This design was run with a modified .lib file in place of the original IHP SG13G2 PDK's. Gate delays, capacitances and power were changed (see the excerpt below), so these are not the results of the original IHP SG13G2. The PDK's .lef, .gds and wire RC files are unchanged.

===== config.mk =====
export PLATFORM = ihp-sg13g2
export DESIGN_NAME = bus_rr_arbiter_flat
export DESIGN_NICKNAME = d
export VERILOG_FILES = /design/src/rtl/bus_pkg.sv /design/src/rtl/bus_rr_arbiter_if.sv /design/src/rtl/bus_rr_pick.sv /design/src/rtl/bus_rr_arbiter.sv /design/src/flat_wrapper.sv
export SDC_FILE = /design/constraint.sdc
export NUM_CORES = 1
export LEC_CHECK = 0
export BUFFER_PORTS_ARGS = -buffer_cell sg13g2_buf_2
export CAP_MARGIN = 30
export CORE_UTILIZATION = 43
export CTS_CLUSTER_DIAMETER = 200
export DETAILED_ROUTE_END_ITERATION = 12
export LIB_FILES = /design/modified/sg13g2_stdcell_typ_1p20V_25C.lib
export PLACE_DENSITY = 0.78
export SLEW_MARGIN = 5
export SYNTH_ARGS = -nofsm -noshare
export SYNTH_HDL_FRONTEND = slang
export SYNTH_SLANG_ARGS = --single-unit

===== constraint.sdc =====
create_clock -name clk -period 1.3 [get_ports clk]
set_input_delay 0.13 -clock clk [delete_from_list [all_inputs] [get_ports clk]]
set_output_delay 0.13 -clock clk [all_outputs]
set_load 0.02 [all_outputs]

===== src/rtl/bus_pkg.sv =====
`default_nettype none
// ============================================================================
// Module   : bus_pkg
// Brief    : Shared bus constants and index-width helper for arbiter/demux.
// Revision : 1.0 - initial release
// ============================================================================
package bus_pkg;

  localparam int BUS_WIDTH = 32;

  // Index width for n sources; never zero, so single-source buses still carry an id.
  function automatic int idw(input int n);
    return (n <= 1) ? 1 : $clog2(n);
  endfunction

endpackage
`default_nettype wire


===== src/rtl/bus_rr_arbiter_if.sv =====
`default_nettype none
// ============================================================================
// Module   : bus_rr_arbiter_if
// Brief    : N-requester valid/ready bundle plus merged output channel.
//            Packet-end markers exist only with BUS_ARB_LAST_EN defined.
// Revision : 1.0 - initial release
// ============================================================================
interface bus_rr_arbiter_if
  import bus_pkg::*;
#(
  parameter int WIDTH = BUS_WIDTH,
  parameter int N     = 4
);

  localparam int IDW = idw(N);

  logic [N-1:0]       valid_i;
  logic [N*WIDTH-1:0] data_i;
  logic [N-1:0]       ready_o;
  logic               valid_o;
  logic [WIDTH-1:0]   data_o;
  logic [IDW-1:0]     id_o;
  logic               ready_i;
`ifdef BUS_ARB_LAST_EN
  logic [N-1:0]       last_i;
  logic               last_o;
`endif

`ifdef BUS_ARB_LAST_EN
  modport slave (
    input  valid_i, data_i, last_i, ready_i,
    output ready_o, valid_o, data_o, id_o, last_o
  );
  modport master (
    output valid_i, data_i, last_i, ready_i,
    input  ready_o, valid_o, data_o, id_o, last_o
  );
`else
  modport slave (
    input  valid_i, data_i, ready_i,
    output ready_o, valid_o, data_o, id_o
  );
  modport master (
    output valid_i, data_i, ready_i,
    input  ready_o, valid_o, data_o, id_o
  );
`endif

endinterface
`default_nettype wire


===== src/rtl/bus_rr_pick.sv =====
`default_nettype none
// ============================================================================
// Module   : bus_rr_pick
// Brief    : Combinational round-robin pick: first set request at or above
//            ptr_i, wrapping to the lowest set request below it.
// Revision : 1.0 - initial release
// ============================================================================
module bus_rr_pick
  import bus_pkg::*;
#(
  parameter int N = 4
)(
  input  logic [N-1:0]       req_i,
  input  logic [idw(N)-1:0]  ptr_i,
  output logic [idw(N)-1:0]  pick_o,
  output logic               any_o
);

  localparam int IDW = idw(N);

  logic           hi_any, lo_any;
  logic [IDW-1:0] hi_pick, lo_pick;

  // Descending scan so the last hit written in each half is the lowest index.
  always_comb begin
    hi_any  = 1'b0;
    lo_any  = 1'b0;
    hi_pick = '0;
    lo_pick = '0;
    for (int k = N - 1; k >= 0; k--) begin
      if (req_i[k]) begin
        if (IDW'(k) >= ptr_i) begin
          hi_any  = 1'b1;
          hi_pick = IDW'(k);
        end else begin
          lo_any  = 1'b1;
          lo_pick = IDW'(k);
        end
      end
    end
  end

  assign any_o  = hi_any | lo_any;
  assign pick_o = hi_any ? hi_pick : lo_pick;

endmodule
`default_nettype wire


===== src/rtl/bus_rr_arbiter.sv =====
`default_nettype none
// ============================================================================
// Module   : bus_rr_arbiter
// Brief    : Round-robin merge of N valid/ready sources into one registered
//            output stage tagged with the winner id. BUS_ARB_LAST_EN enables
//            packet-level locking on last_i.
// Revision : 1.0 - initial release
// ============================================================================
module bus_rr_arbiter
  import bus_pkg::*;
#(
  parameter int WIDTH = BUS_WIDTH,
  parameter int N     = 4
)(
  input  logic            clk,
  input  logic            rst,
  bus_rr_arbiter_if.slave bus
);

  localparam int             IDW        = idw(N);
  localparam logic [IDW-1:0] C_LAST_IDX = IDW'(N - 1);

  logic             valid_q, valid_d;
  logic [WIDTH-1:0] data_q, data_d;
  logic [IDW-1:0]   id_q, id_d;
  logic [IDW-1:0]   ptr_q, ptr_d;

  logic             w_load, w_xfer, w_rr_any, w_sel_any;
  logic [IDW-1:0]   w_rr_pick, w_sel_pick, w_nxt_ptr;
  logic [N-1:0]     w_grant;
  logic [WIDTH-1:0] w_sel_data;

`ifdef BUS_ARB_LAST_EN
  logic             lock_q, lock_d;
  logic [IDW-1:0]   owner_q, owner_d;
  logic             last_q, last_d;
  logic             w_sel_last;
`endif

  bus_rr_pick #(.N(N)) u_pick (
    .req_i  (bus.valid_i),
    .ptr_i  (ptr_q),
    .pick_o (w_rr_pick),
    .any_o  (w_rr_any)
  );

  always_comb begin
    w_sel_pick = w_rr_pick;
    w_sel_any  = w_rr_any;
`ifdef BUS_ARB_LAST_EN
    // Mid-packet the owner keeps the channel even while it stalls.
    if (lock_q) begin
      w_sel_pick = owner_q;
      w_sel_any  = 1'b0;
      for (int k = 0; k < N; k++) begin
        if (owner_q == IDW'(k)) w_sel_any = bus.valid_i[k];
      end
    end
`endif
  end

  assign w_load = ~valid_q | bus.ready_i;

  generate
    for (genvar k = 0; k < N; k++) begin : g_grant
      assign w_grant[k] = w_load & w_sel_any & (w_sel_pick == IDW'(k));
    end
  endgenerate

  assign bus.ready_o = w_grant;
  assign w_xfer      = |w_grant;
  assign w_nxt_ptr   = (w_sel_pick == C_LAST_IDX) ? '0 : w_sel_pick + IDW'(1);

  always_comb begin
    w_sel_data = '0;
`ifdef BUS_ARB_LAST_EN
    w_sel_last = 1'b0;
`endif
    for (int k = 0; k < N; k++) begin
      if (w_grant[k]) begin
        w_sel_data = bus.data_i[k*WIDTH +: WIDTH];
`ifdef BUS_ARB_LAST_EN
        w_sel_last = bus.last_i[k];
`endif
      end
    end
  end

  always_comb begin
    valid_d = valid_q;
    data_d  = data_q;
    id_d    = id_q;
    ptr_d   = ptr_q;
    if (w_load) begin
      valid_d = w_xfer;
      if (w_xfer) begin
        data_d = w_sel_data;
        id_d   = w_sel_pick;
      end
    end
`ifdef BUS_ARB_LAST_EN
    lock_d  = lock_q;
    owner_d = owner_q;
    last_d  = last_q;
    if (w_xfer) begin
      last_d = w_sel_last;
      if (w_sel_last) begin
        lock_d = 1'b0;
        ptr_d  = w_nxt_ptr;
      end else begin
        lock_d  = 1'b1;
        owner_d = w_sel_pick;
      end
    end
`else
    if (w_xfer) ptr_d = w_nxt_ptr;
`endif
  end

  always_ff @(posedge clk or posedge rst) begin
    if (rst) begin
      valid_q <= 1'b0;
      data_q  <= '0;
      id_q    <= '0;
      ptr_q   <= '0;
`ifdef BUS_ARB_LAST_EN
      lock_q  <= 1'b0;
      owner_q <= '0;
      last_q  <= 1'b0;
`endif
    end else begin
      valid_q <= valid_d;
      data_q  <= data_d;
      id_q    <= id_d;
      ptr_q   <= ptr_d;
`ifdef BUS_ARB_LAST_EN
      lock_q  <= lock_d;
      owner_q <= owner_d;
      last_q  <= last_d;
`endif
    end
  end

  assign bus.valid_o = valid_q;
  assign bus.data_o  = data_q;
  assign bus.id_o    = id_q;
`ifdef BUS_ARB_LAST_EN
  assign bus.last_o  = last_q;
`endif

endmodule
`default_nettype wire


===== src/flat_wrapper.sv =====
// flat-port wrapper written by rule: the top's interface ports become plain ports
module bus_rr_arbiter_flat import bus_pkg::*;
#(
  parameter int WIDTH = BUS_WIDTH,
  parameter int N     = 4
)
  (clk, rst, bus_valid_i, bus_data_i, bus_ready_i, bus_ready_o, bus_valid_o, bus_data_o, bus_id_o);
  bus_rr_arbiter_if #(.WIDTH(WIDTH), .N(N)) bus_i ();
  input  logic clk;
  input  logic rst;
  input wire logic [$bits(bus_i.valid_i)-1:0] bus_valid_i;
  input wire logic [$bits(bus_i.data_i)-1:0] bus_data_i;
  input wire logic [$bits(bus_i.ready_i)-1:0] bus_ready_i;
  output wire logic [$bits(bus_i.ready_o)-1:0] bus_ready_o;
  output wire logic [$bits(bus_i.valid_o)-1:0] bus_valid_o;
  output wire logic [$bits(bus_i.data_o)-1:0] bus_data_o;
  output wire logic [$bits(bus_i.id_o)-1:0] bus_id_o;
  assign bus_i.valid_i = bus_valid_i;
  assign bus_i.data_i = bus_data_i;
  assign bus_i.ready_i = bus_ready_i;
  assign bus_ready_o = bus_i.ready_o;
  assign bus_valid_o = bus_i.valid_o;
  assign bus_data_o = bus_i.data_o;
  assign bus_id_o = bus_i.id_o;
  bus_rr_arbiter #(.WIDTH(WIDTH), .N(N)) u_core (.clk(clk), .rst(rst), .bus(bus_i));
endmodule

===== ihp-sg13g2_excerpts/config.mk =====
# Excerpt of ihp-sg13g2/config.mk
# The design's config.mk overrides what is set with ?=.
export DONT_USE_CELLS += \
sg13g2_lgcp_1 \
sg13g2_sighold \
sg13g2_slgcp_1 \
sg13g2_dfrbp_2
export IO_PLACER_V ?= Metal2
export IO_PLACER_H ?= Metal3
export MIN_ROUTING_LAYER    ?= Metal2
export MAX_ROUTING_LAYER    ?= Metal5

===== ihp-sg13g2_excerpts/tech.lef =====
# Excerpt of ihp-sg13g2/lef/sg13g2_tech.lef
LAYER Metal1
  TYPE ROUTING ;
  DIRECTION HORIZONTAL ;
  PITCH 0.42 ;
  WIDTH 0.16 ;
END Metal1
LAYER Metal2
  TYPE ROUTING ;
  DIRECTION VERTICAL ;
  PITCH 0.48 ;
  WIDTH 0.20 ;
END Metal2
LAYER Metal3
  TYPE ROUTING ;
  DIRECTION HORIZONTAL ;
  PITCH 0.42 ;
  WIDTH 0.20 ;
END Metal3
LAYER Metal4
  TYPE ROUTING ;
  DIRECTION VERTICAL ;
  PITCH 0.48 ;
  WIDTH 0.20 ;
END Metal4
LAYER Metal5
  TYPE ROUTING ;
  DIRECTION HORIZONTAL ;
  PITCH 0.42 ;
  WIDTH 0.20 ;
END Metal5
# Excerpt of ihp-sg13g2/lef/sg13g2_stdcell.lef
SITE CoreSite
  CLASS CORE ;
  SIZE 0.48 BY 3.78 ;
END CoreSite

===== ihp-sg13g2_excerpts/setRC.tcl =====
# Excerpt of ihp-sg13g2/setRC.tcl
# Resistance in kohm and capacitance in pF, per um of wire. Final timing uses extracted values instead.
set_layer_rc -layer Metal2 -resistance 2.53519E-03 -capacitance 1.69121E-04
set_layer_rc -layer Metal3 -resistance 1.54329E-03 -capacitance 1.82832E-04
set_layer_rc -layer Metal4 -resistance 6.31424E-04 -capacitance 1.66454E-04
set_layer_rc -layer Metal5 -resistance 6.84051E-04 -capacitance 8.57431E-05
set_wire_rc -signal -resistance 2.07259E-03 -capacitance 1.73072E-04
set_wire_rc -clock -resistance 2.48603E-03 -capacitance 1.44812E-04

===== ihp-sg13g2_excerpts/modified/cells.lib =====
/* Modified .lib (not the original IHP SG13G2 values) */
/* An excerpt, not the whole library; the values are the modified ones that the flow read. Cells:
   for some kinds of gate, the type with the most instances after synthesis of run 1. Some cells of
   the worst setup path after layout of run 1 are included. Delay tables are given for some arcs of
   that path, cut to the rows and columns near its slews and loads. Where several tables fit an
   arc's edges, the slowest sets its delay; tables that set no delay on this path are left out. The
   other tables are samples, cut to their first index points. Other cells, attributes and tables are
   omitted. */
/* /design/modified/sg13g2_stdcell_typ_1p20V_25C.lib (modified) */
library (sg13g2_stdcell_typ_1p20V_25C) {
  delay_model : table_lookup;
  capacitive_load_unit (1,pf);
  leakage_power_unit : "1pW";
  time_unit : "1ns";
  voltage_unit : "1V";
  input_threshold_pct_fall : 50;
  input_threshold_pct_rise : 50;
  nom_voltage : 1.2;
  output_threshold_pct_fall : 50;
  output_threshold_pct_rise : 50;
  slew_lower_threshold_pct_fall : 20;
  slew_lower_threshold_pct_rise : 20;
  slew_upper_threshold_pct_fall : 80;
  slew_upper_threshold_pct_rise : 80;
  power_lut_template (POWER_7x7ds1) {
    variable_1 : input_transition_time;
    variable_2 : total_output_net_capacitance;
  }
  lu_table_template (TIMING_DELAY_7x7ds1) {
    variable_1 : input_net_transition;
    variable_2 : total_output_net_capacitance;
  }
  power_lut_template (passive_POWER_7x1ds1) {
    variable_1 : input_transition_time;
  }
  cell (sg13g2_a21oi_2) {
    area : 14.5152;
    cell_leakage_power : 270.156;
    pin (Y) {
      direction : "output";
      function : "!((A1*A2)+B1)";
      max_capacitance : 0.6;
      internal_power () {
        related_pin : "B1";
        rise_power (POWER_7x7ds1) {
          index_1 ("0.0186, 0.0966, 0.174");
          index_2 ("0.001, 0.0468");
          values ( \
            "0.00271848, 0.00334388", \
            "0.00271008, 0.00307337", \
            "0.00299707, 0.00292352" \
          );
        }
      }
    }
    pin (A1) {
      direction : "input";
      capacitance : 0.00412726;
    }
    pin (A2) {
      direction : "input";
      capacitance : 0.004317;
    }
    pin (B1) {
      direction : "input";
      capacitance : 0.00400448;
    }
  }
  cell (sg13g2_a22oi_1) {
    area : 10.8486;
    pin (Y) {
      direction : "output";
      function : "!((A1*A2)+(B1*B2))";
      max_capacitance : 0.3;
      timing () {
        related_pin : "B1";
        timing_sense : negative_unate;
        timing_type : combinational;
        when : "(A1 * !A2)";
        cell_rise (TIMING_DELAY_7x7ds1) {
          index_1 ("0.0186, 0.0966");
          index_2 ("0.001, 0.0234, 0.039");
          values ( \
            "0.079247, 0.263106, 0.388486", \
            "0.121755, 0.313066, 0.438833" \
          );
        }
      }
    }
    pin (A1) {
      direction : "input";
      capacitance : 0.00220356;
    }
    pin (A2) {
      direction : "input";
      capacitance : 0.00219794;
    }
    pin (B1) {
      direction : "input";
      capacitance : 0.00215689;
    }
    pin (B2) {
      direction : "input";
      capacitance : 0.00214093;
    }
  }
  cell (sg13g2_and3_2) {
    area : 12.7008;
    cell_leakage_power : 358.76;
    pin (X) {
      direction : "output";
      function : "(A*B*C)";
      max_capacitance : 0.6;
      timing () {
        related_pin : "A";
        timing_sense : positive_unate;
        timing_type : combinational;
        cell_rise (TIMING_DELAY_7x7ds1) {
          index_1 ("0.0186, 0.0966, 0.174");
          index_2 ("0.001, 0.0468");
          values ( \
            "0.121024, 0.21669", \
            "0.158421, 0.254808", \
            "0.188081, 0.286156" \
          );
        }
      }
    }
    pin (A) {
      direction : "input";
      capacitance : 0.00229901;
    }
    pin (B) {
      direction : "input";
      capacitance : 0.00227156;
    }
    pin (C) {
      direction : "input";
      capacitance : 0.00227506;
    }
  }
  cell (sg13g2_buf_1) {
    area : 7.2576;
    cell_leakage_power : 93.7694;
    pin (X) {
      direction : "output";
      function : "A";
      max_capacitance : 0.3;
    }
    pin (A) {
      direction : "input";
      capacitance : 0.00151647;
    }
  }
  cell (sg13g2_buf_8) {
    area : 23.5872;
    pin (X) {
      direction : "output";
      function : "A";
      max_capacitance : 2.4;
      timing () {
        related_pin : "A";
        timing_sense : positive_unate;
        timing_type : combinational;
        cell_fall (TIMING_DELAY_7x7ds1) {
          index_1 ("0.0186, 0.0966");
          index_2 ("0.001, 0.1872");
          values ( \
            "0.0769098, 0.156872", \
            "0.122242, 0.20368" \
          );
        }
      }
    }
    pin (A) {
      direction : "input";
      capacitance : 0.00573907;
    }
  }
  cell (sg13g2_dfrbpq_1) {
    area : 48.9888;
    cell_leakage_power : 541.147;
    pin (Q) {
      direction : "output";
      function : "IQ";
      max_capacitance : 0.3;
    }
    pin (CLK) {
      direction : "input";
      capacitance : 0.00196647;
      internal_power () {
        rise_power (passive_POWER_7x1ds1) {
          index_1 ("0.0186, 0.0966, 0.174");
          values ( \
            "0.00950025, 0.00916803, 0.00919073" \
          );
        }
      }
    }
    pin (D) {
      direction : "input";
      capacitance : 0.00100793;
    }
    pin (RESET_B) {
      direction : "input";
      capacitance : 0.00361153;
    }
    ff (IQ,IQN) {
      clear : "RESET_B'";
      clocked_on : "CLK";
      next_state : "D";
    }
  }
  cell (sg13g2_dfrbpq_2) {
    area : 50.8032;
    pin (Q) {
      direction : "output";
      function : "IQ";
      max_capacitance : 0.6;
      timing () {
        related_pin : "CLK";
        timing_sense : non_unate;
        timing_type : rising_edge;
        cell_rise (TIMING_DELAY_7x7ds1) {
          index_1 ("0.0186, 0.0966");
          index_2 ("0.001, 0.0468");
          values ( \
            "0.197625, 0.282309", \
            "0.241933, 0.326606" \
          );
        }
      }
    }
    pin (CLK) {
      direction : "input";
      capacitance : 0.00197313;
    }
    pin (D) {
      direction : "input";
      capacitance : 0.00101053;
    }
    pin (RESET_B) {
      direction : "input";
      capacitance : 0.00364281;
    }
    ff (IQ,IQN) {
      clear : "RESET_B'";
      clocked_on : "CLK";
      next_state : "D";
    }
  }
  cell (sg13g2_inv_1) {
    area : 5.4432;
    cell_leakage_power : 100.805;
    pin (Y) {
      direction : "output";
      function : "!(A)";
      max_capacitance : 0.3;
      timing () {
        related_pin : "A";
        timing_sense : negative_unate;
        timing_type : combinational;
        cell_rise (TIMING_DELAY_7x7ds1) {
          index_1 ("0.0186, 0.0966, 0.174");
          index_2 ("0.001, 0.0234, 0.039");
          values ( \
            "0.0199478, 0.08235, 0.124293", \
            "0.0386384, 0.123558, 0.167172", \
            "0.0479755, 0.156199, 0.2049" \
          );
        }
      }
    }
    pin (A) {
      direction : "input";
      capacitance : 0.0028101;
    }
  }
  cell (sg13g2_mux2_1) {
    area : 18.144;
    cell_leakage_power : 436.02;
    pin (X) {
      direction : "output";
      function : "(!S*A0)+(S*A1)";
      max_capacitance : 0.3;
      timing () {
        related_pin : "S";
        timing_sense : positive_unate;
        timing_type : combinational;
        when : "(!A0 * A1)";
        cell_fall (TIMING_DELAY_7x7ds1) {
          index_1 ("0.0186, 0.0966");
          index_2 ("0.001, 0.0234");
          values ( \
            "0.148276, 0.238521", \
            "0.190046, 0.280603" \
          );
        }
      }
      timing () {
        related_pin : "S";
        timing_sense : negative_unate;
        timing_type : combinational;
        when : "(A0 * !A1)";
        cell_fall (TIMING_DELAY_7x7ds1) {
          index_1 ("0.0186, 0.0966");
          index_2 ("0.001, 0.0234");
          values ( \
            "0.189892, 0.280417", \
            "0.235629, 0.326056" \
          );
        }
      }
      internal_power () {
        related_pin : "S";
        rise_power (POWER_7x7ds1) {
          index_1 ("0.0186, 0.0966, 0.174");
          index_2 ("0.001, 0.0234, 0.039");
          values ( \
            "0.008986, 0.0093628, 0.00939002", \
            "0.00889558, 0.00925326, 0.00931108", \
            "0.00886469, 0.00915228, 0.00921327" \
          );
        }
      }
    }
    pin (A0) {
      direction : "input";
      capacitance : 0.00183516;
    }
    pin (A1) {
      direction : "input";
      capacitance : 0.00190384;
    }
    pin (S) {
      direction : "input";
      capacitance : 0.0033332;
    }
  }
  cell (sg13g2_nand2b_1) {
    area : 9.072;
    cell_leakage_power : 105.467;
    pin (Y) {
      direction : "output";
      function : "!(!A_N*B)";
      max_capacitance : 0.3;
      timing () {
        related_pin : "A_N";
        timing_sense : positive_unate;
        timing_type : combinational;
        cell_rise (TIMING_DELAY_7x7ds1) {
          index_1 ("0.0186, 0.0966");
          index_2 ("0.001, 0.0234");
          values ( \
            "0.0520899, 0.117563", \
            "0.0854411, 0.151485" \
          );
        }
      }
    }
    pin (A_N) {
      direction : "input";
      capacitance : 0.00152468;
    }
    pin (B) {
      direction : "input";
      capacitance : 0.00205725;
    }
  }
  cell (sg13g2_nor2_1) {
    area : 7.2576;
    cell_leakage_power : 144.287;
    pin (Y) {
      direction : "output";
      function : "!(A+B)";
      max_capacitance : 0.3;
      timing () {
        related_pin : "A";
        timing_sense : negative_unate;
        timing_type : combinational;
        cell_rise (TIMING_DELAY_7x7ds1) {
          index_1 ("0.0186, 0.0966");
          index_2 ("0.001, 0.0234, 0.039");
          values ( \
            "0.0373336, 0.153896, 0.233799", \
            "0.0583934, 0.181596, 0.261768" \
          );
        }
      }
    }
    pin (A) {
      direction : "input";
      capacitance : 0.00282783;
    }
    pin (B) {
      direction : "input";
      capacitance : 0.00271473;
    }
  }
  cell (sg13g2_o21ai_1) {
    area : 9.072;
    cell_leakage_power : 191.226;
    pin (Y) {
      direction : "output";
      function : "!((A1+A2)*B1)";
      max_capacitance : 0.3;
      timing () {
        related_pin : "B1";
        timing_sense : negative_unate;
        timing_type : combinational;
        when : "(!A1 * A2)";
        cell_fall (TIMING_DELAY_7x7ds1) {
          index_1 ("0.0966, 0.174, 0.3294");
          index_2 ("0.001, 0.0234, 0.039");
          values ( \
            "0.0497791, 0.159958, 0.223232", \
            "0.0604858, 0.192698, 0.260265", \
            "0.0741841, 0.243185, 0.322307" \
          );
        }
      }
    }
    pin (A1) {
      direction : "input";
      capacitance : 0.00296696;
    }
    pin (A2) {
      direction : "input";
      capacitance : 0.00293973;
    }
    pin (B1) {
      direction : "input";
      capacitance : 0.00282447;
    }
  }
  cell (sg13g2_or2_1) {
    area : 9.072;
    cell_leakage_power : 206.811;
    pin (X) {
      direction : "output";
      function : "(A+B)";
      max_capacitance : 0.3;
      timing () {
        related_pin : "A";
        timing_sense : positive_unate;
        timing_type : combinational;
        cell_rise (TIMING_DELAY_7x7ds1) {
          index_1 ("0.0186, 0.0966");
          index_2 ("0.001, 0.0234, 0.039");
          values ( \
            "0.0586214, 0.127235, 0.172405", \
            "0.0972716, 0.166429, 0.211655" \
          );
        }
      }
    }
    pin (A) {
      direction : "input";
      capacitance : 0.00207375;
    }
    pin (B) {
      direction : "input";
      capacitance : 0.00192958;
    }
  }
}

# results with the modified .lib
==> Word level (Yosys, flattened, before mapping) <==
Cells that the tools add are included.
{ "totals": {"register_bits": 37, "input_bits": 135, "output_inout_bits": 39, "word_cells": 54} }
{ "op_classes": {"eq_ne": 3, "n_addsub": 1, "n_lt_le_gt_ge": 3, "n_bitwise": 8, "mux": 32, "n_reduce_logical": 3} }
{ "op_table": {"columns": ["op", "n"], "rows": [
  ["two-way mux 32 bit", 4],
  ["two-way mux 2 bit", 15],
  ["two-way mux 1 bit", 13],
  ["bitwise AND 1 bit", 5],
  ["equality test 2 bit (second input constant)", 2],
  ["greater-or-equal comparator 1 x 2 -> 1 bit (first input constant)", 2],
  ["OR reduction 4 bit", 1],
  ["adder 2 x 1 -> 2 bit (second input constant)", 1],
  ["equality test 2 x 1 -> 1 bit (second input constant)", 1],
  ["greater-or-equal comparator 2 bit (first input constant)", 1],
  ["zero test 2 bit", 1],
  ["bitwise OR 1 bit", 2],
  ["AND reduction 2 bit", 1],
  ["NOT 1 bit", 1]
]} }

==> Depth between registers and ports, before layout <==
Gate-level depths: netlist of run 1.
{ "depth": {"depth_word": 14, "mapped_depth": 9, "depth_no_buf": 5} }

==> By module <==
From an unflattened synthesis of run 1, not the netlist that was laid out.
{ "hier_totals": {"cells_unflattened": 201, "area_unflattened_um2": 4197.9} }
{ "modules_own_cells": {"columns": ["module", "instances", "area_each_um2", "seq_area_each_um2", "cells_each"], "rows": [
  ["bus_rr_arbiter", 1, 4072.7, 1812.6, 189],
  ["bus_rr_pick", 1, 125.2, 0.0, 12]
]} }

==> Worst setup path after synthesis of run 1 <==
Ideal clock, no wire load.
{ "synth_timing": {"path_type": "reg-to-reg", "from": "register u_core.ptr_q[1]", "to": "register u_core.ptr_q[1]", "path_stages_with_launch": 9, "setup_ps": 139, "period_less_slack_ps": 1444, "setup_slack_ps": -144, "arrival_ps": 1305, "required_time_ps": 1161, "n_path_buf": 3, "cell_sequence": "dfrbpq_1 > buf_16 > mux2_1 > a22oi_1 > o21ai_1 > buf_8 > buf_16 > nor3_1 > or3_1"} }
{ "synth_via": {"elab_chain_len": 11} }
{ "synth_lines": {"columns": ["element", "line", "source"], "rows": [
  ["start, declared", "bus_rr_arbiter.sv:26", "logic [IDW-1:0] ptr_q, ptr_d;"],
  ["start signal, assigned", "bus_rr_arbiter.sv:135", "ptr_q <= ptr_d;"],
  ["greater-or-equal comparator 2 bit", "bus_rr_pick.sv:32", "if (IDW'(k) >= ptr_i) begin"],
  ["two-way mux 2 bit or two-way mux 1 bit (tied branches)", "bus_rr_pick.sv:32", null],
  ["two-way mux 2 bit or two-way mux 1 bit (tied branches)", "bus_rr_pick.sv:31", "if (req_i[k]) begin"],
  ["two-way mux 2 bit or two-way mux 1 bit (tied branches)", "bus_rr_pick.sv:32", null],
  ["two-way mux 2 bit or two-way mux 1 bit (tied branches)", "bus_rr_pick.sv:31", null],
  ["two-way mux 2 bit or two-way mux 1 bit (tied branches)", "bus_rr_pick.sv:32", null],
  ["two-way mux 2 bit or two-way mux 1 bit (tied branches)", "bus_rr_pick.sv:31", null],
  ["two-way mux 2 bit or bitwise OR 1 bit (tied branches)", "bus_rr_pick.sv:44, bus_rr_pick.sv:43", null],
  ["equality test 2 x 1 -> 1 bit or bitwise AND 1 bit (tied branches)", "bus_rr_arbiter.sv:66", "assign w_grant[k] = w_load & w_sel_any & (w_sel_pick == IDW'(k));"],
  ["bitwise AND 1 bit (*)", "bus_rr_arbiter.sv:66", null],
  ["via bus_ready_o[1]", "flat_wrapper.sv:14", "output wire logic [$bits(bus_i.ready_o)-1:0] bus_ready_o;"],
  ["OR reduction 4 bit (*)", "bus_rr_arbiter.sv:71", "assign w_xfer = |w_grant;"]
]} }
The timed path passes the listed nets; every way through them passes the cells marked *.
A chain may end at the register's enable or synchronous reset.

==> Worst setup path after layout of run 1 <==
{ "layout_timing": {"from": "register u_core.ptr_q[1]", "to": "register u_core.data_q[1], in the netlist u_core.bus.data_o[1]"} }
{ "layout_via": {"elab_chain_len": 14} }
{ "layout_lines": {"columns": ["element", "line", "source"], "rows": [
  ["greater-or-equal comparator 2 bit", "bus_rr_pick.sv:32", null],
  ["two-way mux 1 bit or two-way mux 2 bit (tied branches)", "bus_rr_pick.sv:32", null],
  ["two-way mux 1 bit or two-way mux 2 bit (tied branches)", "bus_rr_pick.sv:31", null],
  ["two-way mux 1 bit or two-way mux 2 bit (tied branches)", "bus_rr_pick.sv:32", null],
  ["two-way mux 1 bit or two-way mux 2 bit (tied branches)", "bus_rr_pick.sv:31", null],
  ["two-way mux 1 bit or two-way mux 2 bit (tied branches)", "bus_rr_pick.sv:32", null],
  ["two-way mux 1 bit or two-way mux 2 bit (tied branches)", "bus_rr_pick.sv:31", null],
  ["bitwise OR 1 bit or two-way mux 2 bit (tied branches)", "bus_rr_pick.sv:43, bus_rr_pick.sv:44", null],
  ["bitwise AND 1 bit or zero test 2 bit (tied branches)", "bus_rr_arbiter.sv:66", null],
  ["bitwise AND 1 bit", "bus_rr_arbiter.sv:66", null],
  ["two-way mux 32 bit (4 in a row)", "bus_rr_arbiter.sv:80", "if (w_grant[k]) begin"],
  ["end signal, assigned", "bus_rr_arbiter.sv:133", "data_q <= data_d;"],
  ["end, declared", "bus_rr_arbiter.sv:24", "logic [WIDTH-1:0] data_q, data_d;"]
]} }
Parallel ways exist; a longest one is shown, timed or not.

==> Cells and area after synthesis of run 1, for the excerpt's cell types <==
{ "synth_cell_usage": {"columns": ["cell_type", "n", "area_um2"], "rows": [
  ["nor2_1", 70, 508.0],
  ["a21oi_2", 40, 580.6],
  ["dfrbpq_1", 37, 1812.6],
  ["mux2_1", 33, 598.8],
  ["nand2b_1", 33, 299.4],
  ["buf_1", 8, 58.1],
  ["o21ai_1", 5, 45.4],
  ["inv_1", 5, 27.2],
  ["buf_8", 3, 70.8],
  ["or2_1", 2, 18.1],
  ["and3_2", 1, 12.7],
  ["a22oi_1", 1, 10.8],
  ["types not in the excerpt (12)", 92, 1224.7],
  ["total", 330, 5267.2]
]} }

==> Slew, load and delay along the final worst setup path of run 1 <==
Extracted parasitics: loads include the wires, and delays are computed at the effective capacitance, not at the whole load.
{ "layout_path_start": {"path_type": "reg-to-reg", "launch_clock_arrival_ns": 0.2635} }
{ "layout_arcs": {"columns": ["cell_type", "pins", "edges", "wire_delay_in_ns", "in_slew_ns", "output_load_pF", "arc_delay_ns"], "rows": [
  ["dfrbpq_2", "CLK -> Q", "rise -> rise", 0.0000, 0.0518, 0.0168, 0.2457],
  ["mux2_1", "S -> X", "rise -> fall", 0.0001, 0.0553, 0.0068, 0.2350],
  ["a22oi_1", "B1 -> Y", "fall -> rise", 0.0001, 0.0614, 0.0046, 0.1325],
  ["o21ai_1", "B1 -> Y", "rise -> fall", 0.0000, 0.1142, 0.0112, 0.1046],
  ["buf_1", "A -> X", "fall -> fall", 0.0001, 0.0858, 0.0072, 0.1177],
  ["buf_8", "A -> X", "fall -> fall", 0.0001, 0.0403, 0.0308, 0.1022],
  ["buf_8", "A -> X", "fall -> fall", 0.0005, 0.0330, 0.0093, 0.0888],
  ["buf_8", "A -> X", "fall -> fall", 0.0002, 0.0240, 0.0105, 0.0841],
  ["mux2_1", "S -> X", "fall -> fall", 0.0001, 0.0241, 0.0033, 0.1604],
  ["a21o_1", "A2 -> X", "fall -> fall", 0.0000, 0.0486, 0.0020, 0.1605]
]} }
{ "layout_path_end": {"arrival_ns": 1.6963, "required_time_ns": 1.4272, "setup_slack_ns": -0.2691} }

# results with the modified .lib
==> out/results.txt, run 1 <==
Min Hold Slack: 0.1790 ns
Tapcell count: 0
Final nets: 720
Routed length per instance: 28.45 microns
Top-count cell post-synth: nor2_1
Arr. time, crit path: 1.70 ns
Worst EP required: 1.43 ns
# hold bufs at CTS: 0
Setup slack after layout: -0.2691 ns
GRT overflow: 0
Total Wirelength: 16780 microns
Power Density: 534.6 mW/mm^2
CTS buffer count: 9
Seq cells post-synth: 37
Clk sinks: 37
Max-fanout violation count: 0
Clock-pin slew on the worst setup and hold paths: 0.05 ns
Overall Power: 4.313 mW
Pin count of the biggest net entering global routing: 9
Avg Synthesized Cell Area: 15.96 sq um
Slowest cell on crit path: dfrbpq_2
Seq/Total Area, Yosys: 34.41%
Max VDD drop: 8.919 mV
Share of cells above drive strength 1: 53.73%
Die ar.: 0.02122 sq mm
Tmin final: 1.569 ns
Number of diodes: 0
Buf/Inv on CP: 4
Crit path capture type: flop
Leakage: 369.9 nW
Top cell type by total area after synthesis: dfrbpq_1
Vias in the first global route: 3488
Final Hold Viols: 0
RSZ-0062 raised after global routing: yes
CP max stage delay: 0.25 ns
Fmax: 637.3 MHz
Worst setup SP type: flop
H-tree levels: 3
Type of the worst min-delay path: primary input to flop
# DRC: 0
Final Util: 69.04%
Crit-path cells: mux2_1, a22oi_1, o21ai_1, buf_1, buf_8, buf_8, buf_8, mux2_1, a21o_1
Area grow syn2layout: 53.15%
Syn Inst Count: 330
Setup-failing EPs final: 39
Synth cell count leaders: nor2_1, a21oi_2, dfrbpq_1
RD Place Congestion: 0.5792
Crit path kind: flop to flop
Violated checks: setup timing
Yosys warning total: 1
DRT iter0 DRCs: 227
First-pass GRT wire length: 24170 microns
Post-DRT Antenna Nets: 0
Worst-Skew Late Latency: 0.26 ns
Deepest clock path buffer count: 2
Slew @ Worst Pin: 0.2574 ns
Fin. max-slew vios: 0
Worst slew margin: 89.73%
Post-synth cell types: 24
Place WS: -0.2703 ns
Core area: 0.01168 sq mm
Largest cells by area after synthesis: dfrbpq_1, mux2_1, a21oi_2, nor2_1, a21o_1
Routed wl Metal4: 693 microns
Die H: 145.7 microns
Crit-path most repeated cell: buf_8
Gr usage total: 10.17%
Initial antenna violation count: 0
Post-DP HPWL: 12920 microns
Area share of the largest cell type after synthesis: 34.41%
Status: finished, violations left
Mapped Nets: 465
Metal3 routed WL: 6659 microns
Number of detailed-route iterations in the first pass: 4
Setup Total Neg Slack: -7.863 ns
Row cnt: 28
Top sig layer: Metal4
Post-Syn Area: 0.005267 sq mm
Number of max-cap violations: 0
Number of port buffers: 173
Via count: 3303
Synth Flop Type: dfrbpq_1
Root buffer cell: buf_4
TritonCTS clock tree: built
Clock skew after layout: 0.009808 ns
Crit share post-route: 120.7%
Initial core utilization: 45.08%
Crit path max-delay family: multiplexers
Vias/cell: 5.598
# IOs: 174
DRT Metal2 WL: 9432 microns
Die W: 145.7 microns
Worst Path Max Fanout: 6
worst reg2reg max path, stage by stage, from the launching register on:
cell	delay (ns)
dfrbpq_2	0.25
mux2_1	0.24
a22oi_1	0.13
o21ai_1	0.10
buf_1	0.12
buf_8	0.10
buf_8	0.09
buf_8	0.08
mux2_1	0.16
a21o_1	0.16
power breakdown:
part           internal (mW)  switching, mW
Clock                  0.235          0.246
Sequential              1.66          0.101
Combinational           1.07          0.998
cell type report:
cell class | count | area (sq um)
Clock buffer | 16 | 186.9
Fill cell | 558 | 3618
Timing Repair Buffer | 271 | 2994
Sequential cell | 37 | 1816
Inverter | 5 | 29.03
Multi-Input combinational cell | 261 | 3041
kinds of logic after synthesis:
kind of cell | after synthesis | synth area share, %
AO/OA/AOI/OAI | 107 | 25.18
buffers and inverters | 32 | 10.37
flip-flops | 37 | 34.41
multiplexers | 33 | 11.37
AND/OR/NAND/NOR | 121 | 18.67
state kept, by name (all words and copies together) (netlist names):
| register | flops |
|---|---|
| u_core.bus.data_o | 32 |
| u_core.bus.id_o | 2 |
| u_core.bus.valid_o | 1 |
| u_core.ptr_q | 2 |
through the flow:
step	area (sq um)	cells
6_report	8067	590
5_1_grt	8067	590
4_1_cts	7706	584
3_5_place_dp	6965	554
3_3_place_gp	6965	554
2_1_floorplan	5298	330
final timing paths:
kind	from	to	slack, ns	depth (start not counted)
worst max-delay path	u_core.ptr_q[1]	u_core.bus.data_o[1]	-0.27	9
worst min-delay path	bus_data_i[17]	u_core.bus.data_o[17]	0.18	4
worst max register to register	u_core.ptr_q[1]	u_core.bus.data_o[1]	-0.27	9
worst min register to register	u_core.bus.id_o[0]	u_core.bus.id_o[0]	0.33	2
max in group asynchronous	rst	u_core.bus.data_o[24]	0.77	3
min in group asynchronous	rst	u_core.ptr_q[1]	0.36	3
placed cells by master, fill, tap and decap left out:
master / netlist / routed
a21o_1: 33 / 33
a21oi_1: 25 / 7
a21oi_2: 40 / 58
a221oi_1: 3 / 3
a22oi_1: 1 / 1
and2_1: 1 / 1
and3_2: 1 / 1
buf_1: 8 / 40
buf_16: 6 / 2
buf_2: 5 / 199
buf_4: 5 / 10
buf_8: 3 / 36
dfrbpq_1: 37 / 35
dfrbpq_2: 0 / 2
inv_1: 5 / 4
inv_2: 0 / 1
mux2_1: 33 / 33
nand2_1: 4 / 3
nand2_2: 0 / 1
nand2b_1: 33 / 32
nand2b_2: 0 / 1
nor2_1: 70 / 69
nor2_2: 0 / 1
nor2b_1: 5 / 3
nor2b_2: 0 / 2
nor3_1: 3 / 1
nor3_2: 0 / 2
nor4_2: 1 / 1
o21ai_1: 5 / 5
or2_1: 2 / 2
or3_1: 1 / 1
per-layer routing:
metal   GRT usage (%)  up-vias
Metal1              -     1667
Metal2          27.36     1535
Metal3          14.70      101
Metal4         0.2165        0
Metal5              0        -
timing repair:
item	CTS	global route
resized for setup	57	40
endpoints found under the setup margin	36	38
pin swaps	26	11
setup buffers	15	8
Power figures use the tool's default switching activity.
==> run 2: changes to the inputs <==
--- a/config.mk
+++ b/config.mk
@@ -9,3 +9,4 @@
 export CAP_MARGIN = 30
-export CORE_UTILIZATION = 43
+export CORE_UTILIZATION = 44
+export CTS_BUF_LIST = sg13g2_buf_4 sg13g2_buf_8
 export CTS_CLUSTER_DIAMETER = 200
@@ -13,3 +14,3 @@
 export LIB_FILES = /design/modified/sg13g2_stdcell_typ_1p20V_25C.lib
-export PLACE_DENSITY = 0.78
+export PLACE_DENSITY = 0.8
 export SLEW_MARGIN = 5
--- a/constraint.sdc
+++ b/constraint.sdc
@@ -3,2 +3,2 @@
 set_output_delay 0.13 -clock clk [all_outputs]
-set_load 0.02 [all_outputs]
+set_load 0.05 [all_outputs]
# results with the modified .lib
==> run 2 against run 1 <==
  * The run still ends with setup timing unresolved
  * Combinational power increased by 11%
  * Sequential power is essentially flat
  * Core utilization shrank 0.80 points
  * Total power increased by 6.5%
  * Via count down 3.1%
  * Worst hold slack lost 0.057 ns
  * Count of clock-buffer cells in the layout did not move
  * First-iteration DRC count up 17%
  * Sequential cell count unchanged
  * Sequential share of layout area increased by 0.57 points
  * Largest cell class unchanged
==> out/results.txt, run 2 (synthesized netlist as in run 1, its figures left out) <==
Status: finished, violations left
Violated checks: setup timing
Fillers: 580 (+3.9%)
Setup Total Neg Slack: -6.707 ns (+1.156 ns)
Deepest clock path buffer count: 2 (unchanged)
Clock skew after layout: 0.007672 ns (-0.002137 ns)
Crit path capture type: output port
Row cnt: 28 (unchanged)
Fmax: 644.8 MHz (+1.2%)
Sequential share of power: 38.3% (-2.5 points)
Crit path kind: flop to output port
Die W: 144.4 microns (-0.87%)
RD Place Congestion: 0.5868 (+1.3%)
Total Wirelength: 15880 microns (-5.4%)
Crit path max-delay family: buffers and inverters
# IOs: 174 (unchanged)
Max VDD drop: 5.823 mV (-35%)
Setup slack after layout: -0.2508 ns (+0.01829 ns)
Setup-failing EPs final: 37 (-5.1%)
Post-DRT Antenna Nets: 0 (unchanged)
Area grow syn2layout: 49.40%
Number of detailed-route iterations in the first pass: 5 (+1)
First-pass GRT wire length: 23200 microns (-4.0%)
Max reg flops: 32 (unchanged)
Clk sinks: 37 (unchanged)
GRT overflow: 0 (unchanged)
Initial core utilization: 45.67% (+0.60 points)
Comb pwr share: 49.9% (+1.9 points)
Max-fanout violation count: 0 (unchanged)
Buf/Inv on CP: 4 (unchanged)
Worst-Skew Late Latency: 0.26 ns (about the same)
H-tree levels: 3 (unchanged)
Worst setup SP type: flop
Crit-path most repeated cell: buf_8
Slowest cell on crit path: dfrbpq_2
DRT iter0 DRCs: 265 (+17%)
Sw frac: 35.72% (+4.5 points)
Worst EP required: 1.17 ns (-0.26 ns)
Post-DP HPWL: 12670 microns (-1.9%)
# DRC: 0 (unchanged)
Leakage: 363.0 nW (-1.9%)
Gr usage total: 9.776% (-0.40 points)
Final nets: 709 (-1.5%)
Worst Path Max Fanout: 4 (-2)
Die H: 144.4 microns (-0.87%)
Slew @ Worst Pin: 0.2517 ns (-0.005740 ns)
Power Density: 583.6 mW/mm^2 (+9.2%)
Via count: 3200 (-3.1%)
Worst slew margin: 89.96% (+0.23 points)
Number of max-cap violations: 0 (unchanged)
Die ar.: 0.02085 sq mm (-1.7%)
Crit-path cells: buf_8, and2_2, nor2_1, o21ai_1, buf_8, buf_16, and3_2, buf_8
Root buffer cell: buf_4
Overall Power: 4.592 mW (+6.5%)
Type of the worst min-delay path: primary input to flop
Pin count of the biggest net entering global routing: 9 (unchanged)
# hold bufs at CTS: 0 (unchanged)
Number of port buffers: 173 (unchanged)
Clock power share: 11.8% (+0.7 points)
Vias in the first global route: 3321 (-4.8%)
RSZ-0062 raised after global routing: yes
CTS buffer count: 9 (unchanged)
Clock-pin slew on the worst setup and hold paths: 0.05 ns (about the same)
Fin. max-slew vios: 0 (unchanged)
CP max stage delay: 0.25 ns (about the same)
Commonest cells after routing, fill and taps aside: buf_2, nor2_1, a21oi_2
TritonCTS clock tree: built
P_sw: 1.640 mW (+22%)
Commonest non-fill, non-tap cell in the layout: buf_2
Power Internal: 2.951 mW (-0.55%)
Arr. time, crit path: 1.42 ns (-0.28 ns)
Tmin final: 1.551 ns (-0.01829 ns)
Vias/cell: 5.527 (-1.3%)
Routed length per instance: 27.42 microns (-3.6%)
Share of cells above drive strength 1: 52.16% (-1.6 points)
Tapcell count: 0 (unchanged)
Core area: 0.01153 sq mm (-1.3%)
Final Hold Viols: 0 (unchanged)
Crit share post-route: 119.3% (-1.4 points)
Initial antenna violation count: 0 (unchanged)
Number of diodes: 0 (unchanged)
[run 2: per-stage QoR]
step                utilization, %  hold WS [ns]  std cells  worst slack, ns  instance area [sq um]
floorplan                        -        0.2503        330          -0.1250                   5311
global placement             60.23        0.2985        552          -0.1449                   6946
detailed placement           60.23        0.3104        552          -0.1938                   6946
CTS                          66.66       0.08725        578          -0.1900                   7688
global route                 68.23        0.1125        579          -0.3612                   7869
finish                       68.23        0.1215        579          -0.2508                   7869
[run 2: power by group through the flow]
stage          Clock, mW  Combinational (mW)  Sequential [mW]
3_3_place_gp           0                1.87             1.76
4_1_cts            0.550                2.16             1.75
6_report           0.541                2.29             1.76
5_1_grt            0.599                2.45             1.78
3_5_place_dp           0                1.92             1.77
2_1_floorplan          0               0.949             2.27
[run 2: cell type report]
type | instances | area [sq um] | area share [%]
clock buffer | 16 | 232.2 | 2.951
multi-input combinational | 261 | 3026 | 38.46
timing repair buffer | 260 | 2767 | 35.16
inverter | 5 | 27.22 | 0.3459
sequential | 37 | 1816 | 23.08
[run 2: layer usage]
| layer | wire (microns) | vias to the layer above | GRT usage (%) |
|---|---|---|---|
| Metal1 | - | 1654 | - |
| Metal2 | 9076 | 1443 | 27.23 |
| Metal3 | 6116 | 103 | 13.51 |
| Metal4 | 685 | 0 | 0.1315 |
| Metal5 | 0 | - | 0 |
[run 2: final timing paths]
check / start / endpoint / slack (ns) / cells past startpoint
max: u_core.ptr_q[1] / bus_ready_o[2] / -0.25 / 8
min: bus_ready_i / u_core.bus.valid_o / 0.12 / 4
max reg2reg: u_core.ptr_q[1] / u_core.bus.data_o[12] / -0.23 / 8
min reg2reg: u_core.bus.id_o[1] / u_core.bus.id_o[1] / 0.33 / 2
max in group asynchronous: rst / u_core.bus.data_o[21] / 0.77 / 3
min in group asynchronous: rst / u_core.bus.data_o[13] / 0.23 / 2
[run 2: tightest hold or removal path: stages]
cell and delay [ns]:
buf_2 0.07, nor2b_2 0.05, inv_1 0.04, nand2_1 0.05
[run 2: timing repair]
action | in CTS | in global routing
pin swaps | 12 | 5
gates resized for setup | 58 | 20
endpoints found under the setup margin | 37 | 37
setup buffers | 11 | 3
==> run 3: changes to the inputs <==
- ABC_AREA: not set -> 1
# results with the modified .lib
==> run 3 against run 2 <==
  * Critical path depth increased by 1
  * Synthesized cell count increased by 30%
  * Critical path type unchanged
  * The run now ends clean
  * Largest cell class unchanged
  * Count of clock-buffer cells in the layout decreased by 4
  * Highest routed layer is now Metal5
==> out/results.txt, run 3 <==
Worst Path Max Fanout: 3 (-1)
Deepest clock path buffer count: 2 (unchanged)
Gr usage total: 9.766% (about the same)
Commonest cells after routing, fill and taps aside: buf_2, inv_1, nor2_1
Largest cells by area after synthesis: dfrbpq_1, nor3_1, nor2_1, inv_1, nor2b_2
Worst setup SP type: flop
Number of detailed-route iterations in the first pass: 4 (-1)
RSZ-0062 raised after global routing: yes
Clock-pin slew on the worst setup and hold paths: 0.05 ns (about the same)
Fin. max-slew vios: 0 (unchanged)
Clock skew after layout: 0.007914 ns (+0.0002422 ns)
Via count: 3426 (+7.1%)
WHS Path Cells: 4 (unchanged)
Number of max-cap violations: 0 (unchanged)
Post-DP HPWL: 12770 microns (+0.75%)
CP max stage delay: 0.26 ns (about the same)
R2r setup slk: 0.02 ns (+0.25 ns)
Clock power share: 8.8% (-3.0 points)
FF-to-FF End: u_core.bus.data_o[19]
Final nets: 796 (+12%)
DRT iter0 DRCs: 171 (-35%)
Max-fanout violation count: 0 (unchanged)
Fillers: 637 (+9.8%)
Initial core utilization: 45.52% (-0.16 points)
H-tree levels: 3 (unchanged)
Setup-failing EPs final: 0 (-100%)
Crit path capture type: output port
Routed wl Metal4: 727 microns (+6.1%)
RD Place Congestion: 0.5849 (-0.32%)
Max reg flops: 32 (unchanged)
Slew @ Worst Pin: 0.2543 ns (+0.002626 ns)
# DRC: 0 (unchanged)
Die W: 144.2 microns (-0.13%)
Metal3 routed WL: 6388 microns (+4.4%)
Final Hold Viols: 0 (unchanged)
Crit-path cells: inv_4, nand2_2, nor2b_2, inv_2, nor3_2, nand2_2, buf_8, inv_4, buf_16
Routed length per instance: 23.22 microns (-15%)
Commonest non-fill, non-tap cell in the layout: buf_2
Share of cells above drive strength 1: 39.88% (-12 points)
Post-synth cell types: 22 (-8.3%)
Fmax: 770.1 MHz (+19%)
Max VDD drop: 9.313 mV (+60%)
GRT overflow: 0 (unchanged)
Area share of the largest cell type after synthesis: 34.53% (+0.12 points)
Tmin final: 1.299 ns (-0.2523 ns)
DRT Metal2 WL: 8251 microns (-9.1%)
# IOs: 174 (unchanged)
Number of diodes: 0 (unchanged)
Top-count cell post-synth: inv_1
Clk sinks: 37 (unchanged)
Worst slew margin: 89.86% (-0.10 points)
Sequential share of power: 39.9% (+1.6 points)
Crit share post-route: 99.89% (-19 points)
Type of the worst min-delay path: primary input to flop
Number of port buffers: 173 (unchanged)
Synth Flop Type: dfrbpq_1
Pin count of the biggest net entering global routing: 9 (unchanged)
P_sw: 2.209 mW (+35%)
Status: finished, final reports clean
Root buffer cell: buf_4
Worst hold path endpoint: u_core.bus.data_o[30]
Vias/cell: 5.175 (-6.4%)
First-pass GRT wire length: 23060 microns (-0.59%)
Arr. time, crit path: 1.17 ns (-0.25 ns)
Power Density: 705.4 mW/mm^2 (+21%)
TritonCTS clock tree: built
Hold Startpoint: bus_data_i[62]
Crit path max-delay family: buffers and inverters
Worst EP required: 1.17 ns (about the same)
Slowest cell on crit path: dfrbpq_2
Yosys warning total: 1 (unchanged)
Setup slack after layout: 0.001463 ns (+0.2523 ns)
Crit path kind: flop to output port
Tapcell count: 0 (unchanged)
Area grow syn2layout: 42.38%
Synth cell count leaders: inv_1, nor2_1, nor3_1
Die ar.: 0.02080 sq mm (-0.26%)
Comb pwr share: 51.3% (+1.4 points)
Top cell type by total area after synthesis: dfrbpq_1
Vias in the first global route: 3516 (+5.9%)
Row cnt: 28 (unchanged)
Sw frac: 41.90% (+6.2 points)
Avg Synthesized Cell Area: 12.24 sq um (-23%)
Setup Total Neg Slack: 0 ns (+6.707 ns)
Post-Syn Area: 0.005249 sq mm (-0.34%)
Die H: 144.2 microns (-0.13%)
Place WS: -0.02418 ns (+0.1696 ns)
Mapped Nets: 564 (+21%)
CTS buffer count: 9 (unchanged)
Post-DRT Antenna Nets: 0 (unchanged)
Seq cells post-synth: 37 (unchanged)
Core area: 0.01153 sq mm (unchanged)
Seq/Total Area, Yosys: 34.53% (+0.12 points)
Power Internal: 3.062 mW (+3.8%)
Worst-Skew Late Latency: 0.26 ns (about the same)
Reg2Reg Depth: 12 (+4)
Total Wirelength: 15370 microns (-3.2%)
Syn Inst Count: 429 (+30%)
Buf/Inv on CP: 5 (+1)
Reg2reg start: u_core.ptr_q[1]
Leakage: 383.0 nW (+5.5%)
Initial antenna violation count: 0 (unchanged)
[run 3: cell count changes in the layout (fill, tap and decap cells not counted), sizes merged, moves of 33 or more]
cell and delta:
inv +70, a21oi -65, nor3 +63, nor2b +61, nand2 +44, nand3 +34, nand2b -33
[run 3: timing repair]
item,CTS,global route
endpoints found under the setup margin,10,34
hold buffers,0,0
setup buffers,7,8
gates resized for setup,19,38
pin swaps,3,6
endpoints found under the hold margin,0,0
[run 3: kinds of logic (layout without fill, tap and decap cells)]
family          count (synthesis)  after routing  share of synthesized area, %
simple gates                  288            288                         48.63
buf+inv                       100            333                         15.90
flops                          37             37                         34.53
compound gates                  3              3                        0.5876
mux                             1              1                        0.3457
[run 3: worst max path at each step]
stage,start,to,depth (start not counted)
after detailed placement,u_core.ptr_q[1],u_core.bus.data_o[19],11
final,u_core.ptr_q[1],bus_ready_o[3],9
after CTS,u_core.ptr_q[1],bus_ready_o[3],9
after floorplan,u_core.bus.valid_o,bus_ready_o[0],8
after global placement,u_core.ptr_q[1],u_core.bus.data_o[18],9
after global routing,u_core.ptr_q[1],u_core.bus.data_o[21],12
[run 3: area by class of cell]
| class | instances | area [sq um] | share of cell area (%) |
|---|---|---|---|
| Inverter | 75 | 428.2 | 5.730 |
| Sequential cell | 37 | 1816 | 24.30 |
| Multi-Input combinational cell | 292 | 2624 | 35.11 |
| Timing Repair Buffer | 246 | 2431 | 32.53 |
| Clock buffer | 12 | 174.2 | 2.331 |
[run 3: worst reg2reg max path, delay by kind of cell, from the launching register on]
kind / cells / stage delay [ns]
DFF: 1 / 0.26
buffers and inverters: 4 / 0.39
and+or+nand+nor: 8 / 0.48
[run 3: per-layer routing]
layer   up-vias  GRT usage (%)  share of wire (%)
Metal2     1512          25.15                 54
Metal5        -              0             0.0065
Metal3      111          14.83                 42
Metal4        2         0.4163                4.7
Metal1     1801              -                  -
[run 3: power groups by stage]
stage	clock, mW	combinational (mW)	sequential, mW
after floorplan	0	0.993	2.90
after global placement	0	2.41	2.10
after detailed placement	0	2.46	2.11
after CTS	0.471	2.55	2.11
after global routing	0.520	2.92	2.16
final	0.464	2.70	2.11
[run 3: through the flow]
stage	cells	instance area [sq um]	power, mW	hold WS, ns	util [%]
after global routing	662	7474	5.595	0.1069	64.80
after CTS	654	7198	5.128	0.1185	62.41
after detailed placement	636	6855	4.573	0.3391	59.44
after global placement	636	6855	4.511	0.3369	59.44
final	662	7474	5.272	0.1259	64.80
after floorplan	429	5253	3.898	0.2921	-
